`src/rtl/stage_mem.sv`:
```
// RV32I memory-access stage: one load/store per start pulse over a req/ready data-memory port.
// Latency: done at start+2 with zero wait states; backpressure is dmem_ready wait states, bounded by TIMEOUT.
module stage_mem #(
    parameter int unsigned TIMEOUT = 16
) (
    input  logic        clk,
    input  logic        rst,
    input  logic        start,
    input  logic        mem_read,
    input  logic        mem_write,
    input  logic [2:0]  funct3,
    input  logic [31:0] alu_result,
    input  logic [31:0] store_data,
    output logic        dmem_req,
    output logic        dmem_we,
    output logic [31:0] dmem_addr,
    output logic [31:0] dmem_wdata,
    output logic [3:0]  dmem_be,
    input  logic        dmem_ready,
    input  logic [31:0] dmem_rdata,
    output logic        busy,
    output logic        done,
    output logic [31:0] load_data,
    output logic        fault,
    output logic [1:0]  fault_cause
);

    localparam int CW = (TIMEOUT < 2) ? 1 : $clog2(TIMEOUT + 1);
    localparam logic [CW-1:0] TO_LIM = CW'(TIMEOUT);

    typedef enum logic [1:0] {IDLE, ACCESS, DONE} state_t;

    state_t        state, state_nxt;
    logic [2:0]    f3_q;
    logic [1:0]    lane_q;
    logic [CW-1:0] wait_cnt;

    logic          req_noop, req_illegal, req_misal, req_ok;
    logic          accept, timeout_hit;
    logic [3:0]    be_nxt;
    logic [31:0]   wdata_nxt;
    logic [31:0]   load_ext;
    logic [7:0]    rd_byte;
    logic [15:0]   rd_half;

    // Request classification works on the live inputs so it can be registered on the accepting edge.
    always_comb begin
        req_noop    = !mem_read && !mem_write;
        req_illegal = (mem_read && mem_write)
                   || (mem_read && !mem_write && (funct3 == 3'b011 || funct3[2:1] == 2'b11))
                   || (mem_write && !mem_read && !(funct3 == 3'b000 || funct3 == 3'b001 || funct3 == 3'b010));
        req_misal   = !req_noop && !req_illegal
                   && ((funct3[1:0] == 2'b01 && alu_result[0])
                    || (funct3[1:0] == 2'b10 && alu_result[1:0] != 2'b00));
        req_ok      = !req_noop && !req_illegal && !req_misal;
    end

    always_comb begin
        be_nxt    = 4'b1111;
        wdata_nxt = store_data;
        if (mem_write) begin
            case (funct3[1:0])
                2'b00: begin
                    be_nxt    = 4'b0001 << alu_result[1:0];
                    wdata_nxt = {4{store_data[7:0]}};
                end
                2'b01: begin
                    be_nxt    = alu_result[1] ? 4'b1100 : 4'b0011;
                    wdata_nxt = {2{store_data[15:0]}};
                end
                default: begin
                    be_nxt    = 4'b1111;
                    wdata_nxt = store_data;
                end
            endcase
        end
    end

    always_comb begin
        rd_byte  = dmem_rdata[8*lane_q +: 8];
        rd_half  = lane_q[1] ? dmem_rdata[31:16] : dmem_rdata[15:0];
        load_ext = dmem_rdata;
        case (f3_q)
            3'b000:  load_ext = {{24{rd_byte[7]}}, rd_byte};
            3'b001:  load_ext = {{16{rd_half[15]}}, rd_half};
            3'b100:  load_ext = {24'd0, rd_byte};
            3'b101:  load_ext = {16'd0, rd_half};
            default: load_ext = dmem_rdata;
        endcase
    end

    // Ready has priority over the timeout when both land in the same cycle.
    assign timeout_hit = (TIMEOUT != 0) && !dmem_ready && (wait_cnt + 1'b1 == TO_LIM);
    assign accept      = (state == IDLE) && start;

    always_ff @(posedge clk or posedge rst) begin
        if (rst) begin
            state <= IDLE;
        end else begin
            state <= state_nxt;
        end
    end

    always_comb begin
        state_nxt = state;
        busy      = (state != IDLE);
        done      = (state == DONE);
        dmem_req  = (state == ACCESS);
        case (state)
            IDLE: begin
                if (start) begin
                    state_nxt = req_ok ? ACCESS : DONE;
                end
            end
            ACCESS: begin
                if (dmem_ready || timeout_hit) begin
                    state_nxt = DONE;
                end
            end
            DONE:    state_nxt = IDLE;
            default: state_nxt = IDLE;
        endcase
    end

    always_ff @(posedge clk or posedge rst) begin
        if (rst) begin
            f3_q        <= 3'd0;
            lane_q      <= 2'd0;
            wait_cnt    <= '0;
            dmem_we     <= 1'b0;
            dmem_addr   <= 32'd0;
            dmem_wdata  <= 32'd0;
            dmem_be     <= 4'd0;
            load_data   <= 32'd0;
            fault       <= 1'b0;
            fault_cause <= 2'd0;
        end else if (accept) begin
            fault       <= req_illegal || req_misal;
            fault_cause <= req_illegal ? 2'b11 : (req_misal ? 2'b01 : 2'b00);
            if (req_ok) begin
                f3_q       <= funct3;
                lane_q     <= alu_result[1:0];
                wait_cnt   <= '0;
                dmem_we    <= mem_write;
                dmem_addr  <= {alu_result[31:2], 2'b00};
                dmem_wdata <= wdata_nxt;
                dmem_be    <= be_nxt;
            end
        end else if (state == ACCESS) begin
            if (dmem_ready) begin
                if (!dmem_we) begin
                    load_data <= load_ext;
                end
            end else if (timeout_hit) begin
                fault       <= 1'b1;
                fault_cause <= 2'b10;
            end else begin
                wait_cnt <= wait_cnt + 1'b1;
            end
        end
    end

endmodule

```
`config.mk`:
```
export PLATFORM = asap7
export DESIGN_NAME = stage_mem
export DESIGN_NICKNAME = d
export VERILOG_FILES = /design/src/rtl/stage_mem.sv
export SDC_FILE = /design/constraint.sdc
export NUM_CORES = 1
export LEC_CHECK = 0
export ABC_AREA = 1
export BUFFER_PORTS_ARGS = -buffer_cell BUFx2_ASAP7_75t_R
export CELL_PAD_IN_SITES_DETAIL_PLACEMENT = 1
export CELL_PAD_IN_SITES_GLOBAL_PLACEMENT = 2
export CORE_MARGIN = 2
export CORE_UTILIZATION = 37
export CORNER = TC
export CTS_CLUSTER_SIZE = 16
export DETAILED_ROUTE_END_ITERATION = 16
export PLACE_DENSITY = 0.87
export SYNTH_ARGS = -nofsm -noshare
export SYNTH_HDL_FRONTEND = slang
export SYNTH_SLANG_ARGS = --single-unit
export TNS_END_PERCENT = 1
```
`constraint.sdc`:
```
# times in ps, capacitances in fF
create_clock -name clk -period 620 [get_ports clk]
set_input_delay 62 -clock clk [delete_from_list [all_inputs] [get_ports clk]]
set_output_delay 62 -clock clk [all_outputs]
set_load 1 [all_outputs]
```
# Word level (Yosys, flattened, before mapping)
# Cells that the tools add are included.
# word_totals
reg_bits	114
input_bits	105
out_inout_bits	107
elab_cells	100
# classes
n_addsub	1
eq_ne	17
shifts	2
mux	26
n_bitwise	2
reduce_logical	41
# ops
operator	count
one-hot mux 32 bit (4 select lines)	1
one-hot mux 32 bit (2 select lines)	1
2-to-1 mux 32 bit	1
indexed part select 32 x 6 -> 8 bit	1
2-to-1 mux 5 bit	5
2-to-1 mux 16 bit	1
2-to-1 mux 2 bit	8
logical AND 1 bit	13
logical OR 1 bit	8
2-to-1 mux 4 bit	2
one-hot mux 4 bit (2 select lines)	1
AND reduction 4 bit	2
nonzero test 2 bit	4
logical NOT 1 bit	7
equality test 2 bit, second input constant	3
equality test 3 x 1 -> 1 bit, second input constant	2
equality test 3 x 2 -> 1 bit, second input constant	2
equality test 3 bit, second input constant	2
logical NOT 3 bit	2
inequality test 2 bit, second input constant	3
adder 5 x 1 -> 5 bit, second input constant	1
equality test 5 bit, second input constant	1
2-to-1 mux 1 bit	5
equality test 2 x 1 -> 1 bit, second input constant	2
7 further kinds	11

# Logic depth before layout (Yosys ltp)
# depth
word_depth	14
depth_mapped	11
mapped_depth_nobuf	8

# Least setup slack after synthesis
# No wires, ideal clock.
# synth_timing
path_kind	register -> register
from	reg lane_q[0]
to	reg load_data[16]
setup_time_ps	25.9
t_arrival_ps	248.9
t_required_ps	594.1
path_slack_ps	345.2
stages_incl_launch_ff	8
path_cell_list	DFFASRHQNx1 > INVx1 > OA21x2 > OAI21x1 > AOI21x1 > OAI21x1 > BUFx2 > AOI21x1
# synth_via
elab_chain_cells	2
# synth_lines
element	line	source
from (decl)	35	logic [1:0] lane_q;
from (signal assigned)	142	lane_q <= alu_result[1:0];
indexed part select 32 x 6 -> 8 bit	80	rd_byte = dmem_rdata[8*lane_q +: 8];
one-hot mux 32 bit (4 select lines)	83	case (f3_q)
to (signal assigned)	152	load_data <= load_ext;
to (decl)	23	output logic [31:0] load_data,
# No other way between the ends.
# A chain may end at the register's enable or synchronous reset.

# Worst setup path in the final report
# layout_timing
from	reg lane_q[1]
to	reg load_data[18]
# layout_via
elab_chain_cells	2
# layout_lines
element	line
indexed part select 32 x 6 -> 8 bit / 2-to-1 mux 16 bit (equally long branches)	80, 81
one-hot mux 32 bit (4 select lines) (*)	83
# Every way passes the cells marked *; elsewhere a longest branch is shown, timed or not.

==> results_tabular.tex <==
\begin{tabular}{lr}
\hline
Metric & Value \\
\hline
\multicolumn{2}{l}{\textbf{Route}} \\
\quad Routed vias/inst & around 6 \\
\quad Initial drt markers & $\sim$140 \\
\quad WL/cell & $\sim$2.1 um \\
\quad Number of optimization iterations in the first detailed-route pass & 3 \\
\quad Vias & approximately 7300 \\
\quad Final antenna-violating net count & 0 \\
\quad Final wirelength & between 2000 and 3000 um \\
\quad DRC Markers & 0 \\
\multicolumn{2}{l}{\textbf{Floorplan}} \\
\quad I/O pin cnt & $\sim$210 \\
\quad Vertical die dimension & about 20 um \\
\quad Placeable core region & between 200 and 300 sq um \\
\quad Floorplan die area & 405.5 sq um \\
\quad Width of the die & a little over 20 um \\
\quad Starting density of the core & 37.71\% \\
\quad Total number of placement rows & 59 \\
\multicolumn{2}{l}{\textbf{Power}} \\
\quad Max IR drop VDD & approximately 0.0030 V \\
\quad Power per cell area & roughly 9000 nW/um\^{}2 \\
\quad Reported leakage power & slightly above 0.08 uW \\
\multicolumn{2}{l}{\textbf{Synth}} \\
\quad Synth top area share & $\sim$45\% \\
\quad Fraction of the yosys area taken by sequential cells & between 40 and 50\% \\
\quad Number of storage elements in the synthesis netlist & 114 \\
\quad Cell area after technology mapping & 96.35 sq um \\
\quad Average size of a mapped cell & between 0.1 and 0.15 sq um \\
\quad Area leader, netlist & DFFASRHQNx1 \\
\quad Number of distinct library cells after synthesis & 26 \\
\quad Count of yosys warnings during synthesis & 1 \\
\quad Post-Synthesis Cells & a little over 700 \\
\quad Leading cell types by total area after synthesis & DFFASRHQNx1, OAI21x1, NAND2x1 \\
\multicolumn{2}{l}{\textbf{Placed design}} \\
\quad Number of cells in the design after placement & approximately 1100 \\
\quad Buffers added on ports & 209 \\
\quad Setup WS pre-CTS & 215.6 ps \\
\quad Routability-driven placement congestion ratio & approximately 0.54 \\
\quad Detailed-placement wirelength estimate & between 1500 and 2000 um \\
\multicolumn{2}{l}{\textbf{GRT}} \\
\quad First-pass GRT wire length & just under 4000 um \\
\quad Pin count of the biggest net entering global routing & around 120 \\
\quad Number of global-route vias before repair & 7021 \\
\quad Sum of overflow across all layers after global routing & 0 \\
\quad Total global-route track usage & under 10\% \\
\multicolumn{2}{l}{\textbf{Run status}} \\
\quad Outcome & finished clean \\
\multicolumn{2}{l}{\textbf{STA}} \\
\quad Final hold viol count & 0 \\
\quad F\_max & roughly 2500 MHz \\
\quad Setup repair after global routing missed its margin & no \\
\quad Summed negative setup slack over all endpoints & 0 ps \\
\quad Slew at the pin with the worst max-slew slack & approximately 310 ps \\
\quad Max-slew headroom at the worst pin & slightly below 4\% \\
\quad Min Hold Slack & 3.363 ps \\
\quad Tcrit/Tclk final & between 60\% and 70\% \\
\quad Setup WS post-layout & 227.2 ps \\
\quad Max-slew violation count & 0 \\
\quad Worst Skew & between 7 and 8 ps \\
\quad Period minus WS final & 392.8 ps \\
\quad Total setup violations reported at the end of the flow & 0 \\
\multicolumn{2}{l}{\textbf{Critical path}} \\
\quad Worst-path maximum fanout & 16 \\
\quad WS Path Type & reg -> reg \\
\quad Slowest library cell on the worst path & DFFASRHQNx1 \\
\quad WP data required & 678 ps \\
\quad Startpoint Class & register \\
\quad Crit path cell chain & INVx1, OA21x2, OAI21x1, AOI21x1, OAI21x1, AOI21x1 \\
\quad Worst Setup End Kind & register \\
\quad Crit path DAT & 451 ps \\
\quad R2r endpoint & load\_data[18]\$\_DFFE\_PP0P\_ \\
\quad Depth of the most critical reg-to-reg path & 6 \\
\quad Launching point of the worst reg2reg path & lane\_q[1]\$\_DFFE\_PP0P\_ \\
\quad Worst stage delay on the critical path & around 100 ps \\
\quad Setup slack on the worst flop-to-flop path & 227 ps \\
\multicolumn{2}{l}{\textbf{Finish}} \\
\quad Number of antenna diodes & 0 \\
\quad Core Util, Final & between 40\% and 50\% \\
\quad Commonest cells after routing, fill and taps aside & BUFx2, INVx1, DFFASRHQNx1, TIEHIx1, NAND2x1 \\
\quad Area growth syn-to-layout & 28.80\% \\
\quad Most common cell after layout, fill and taps aside & BUFx2 \\
\quad Total Nets Final & about 1200 \\
\quad Post-route non-filler standard cell count & 1191 \\
\quad Proportion of layout cells with a drive suffix above 1 & 32.06\% \\
\multicolumn{2}{l}{\textbf{Min path}} \\
\quad Hold depth & 3 \\
\quad Worst Hold End & dmem\_wdata[4]\$\_DFFE\_PP0P\_ \\
\quad Worst min-delay path class & in -> reg \\
\quad Worst Hold Launch & store\_data[4] \\
\multicolumn{2}{l}{\textbf{Clocking}} \\
\quad H-tree level count & 4 \\
\quad Clock buffers created by TritonCTS & 17 \\
\quad Buffers from clock root to sink, at most & 2 \\
\quad Master cell of the clock root buffer & BUFx4 \\
\quad Clock latency at the later pin of the worst-skew pair & 86 ps \\
\quad Post-CTS repair timing setup buffer count & 0 \\
\quad Clock transition at the registers of the reported paths & around 15 ps \\
\quad Number of clock sinks seen by CTS & about 110 \\
\quad CTS tree & built \\
\multicolumn{2}{l}{\textbf{Flow run}} \\
\quad Count of max-cap constraint violations & 0 \\
\hline
\end{tabular}
## what timing repair did
action                                 in CTS  in global routing
gates resized for setup                     0                  0
hold buffers                               30                  4
setup endpoints to repair                   0                  0
endpoints found under the hold margin      30                  4
## layout make-up
cell class | count | area, sq um
clock buffers | 19 | 3.747
fillers | 1827 | 131.4
flip-flops and latches | 114 | 43.22
clock inverters | 13 | 1.443
multi-input cells | 407 | 42.06
well taps | 118 | 3.441
tie cells | 116 | 5.074
repair buffers | 247 | 18.18
inverters | 157 | 6.926
## cells in the mapped netlist, drive strengths merged
master / n
AOI21: 41
OAI21: 92
TIELO: 1
AOI211: 5
AO21: 29
AND2: 5
NOR3: 1
BUF: 40
XNOR2: 2
AND3: 30
AOI22: 9
INV: 157
NOR2: 43
OA211: 2
NAND2: 108
OA21: 40
DFFASRHQN: 114
TIEHI: 1
## how the worst max path moves through the flow
stage	start	end	slack [ps]
finish	lane_q[1]$_DFFE_PP0P_	load_data[18]$_DFFE_PP0P_	227
global route	lane_q[1]$_DFFE_PP0P_	load_data[29]$_DFFE_PP0P_	211
CTS	lane_q[1]$_DFFE_PP0P_	load_data[29]$_DFFE_PP0P_	227
detailed placement	mem_write	dmem_addr[12]$_DFFE_PP0P_	216
global placement	mem_write	dmem_addr[16]$_DFFE_PP0P_	229
floorplan	rst	dmem_addr[10]$_DFFE_PP0P_	253
## metrics by stage
stage          power [uW]  area [sq um]
3_5_place_dp        891.2         116.4
6_report             1126         124.1
4_1_cts              1139         123.8
5_1_grt              1179         124.1
3_3_place_gp        885.2         116.4
2_1_floorplan       731.5         101.3
## sequential cells by signal (all words and copies together) (netlist names)
name,flops
dmem_be,4
load_data,32
lane_q,2
f3_q,3
dmem_addr,30
dmem_wdata,32
state,2
fault,1
wait_cnt,5
dmem_we,1
fault_cause,2
## power by group
group / total (uW) / switching [uW] / internal [uW] / leakage (uW)
clock: 243 / 107 / 136 / 0.00707
sequential: 426 / 69.9 / 357 / 0.0198
combinational: 456 / 252 / 204 / 0.0562
total: 1130 / 429 / 697 / 0.0831
## per-layer routing
layer / global-route usage (%) / wire, um
M7: 0 / 0
M6: 0 / 0
M5: 2.745 / 151
M4: 4.598 / 312
M3: 14.16 / 1146
M2: 16.09 / 950
## worst max-delay path, delay by kind of cell (launching register included)
family	cells	cell delay (ps)
compound gates	5	168
flops	1	105
buf+inv	1	86
## logic make-up after synthesis
group / Yosys count / synth area share, %
AO/OA/AOI/OAI: 218 / 25.48
XOR/XNOR: 2 / 0.3329
buffers and inverters: 197 / 11.40
flip-flops: 114 / 44.85
other: 2 / 0.09080
AND/OR/NAND/NOR: 187 / 17.84
Power figures use the tool's default switching activity.
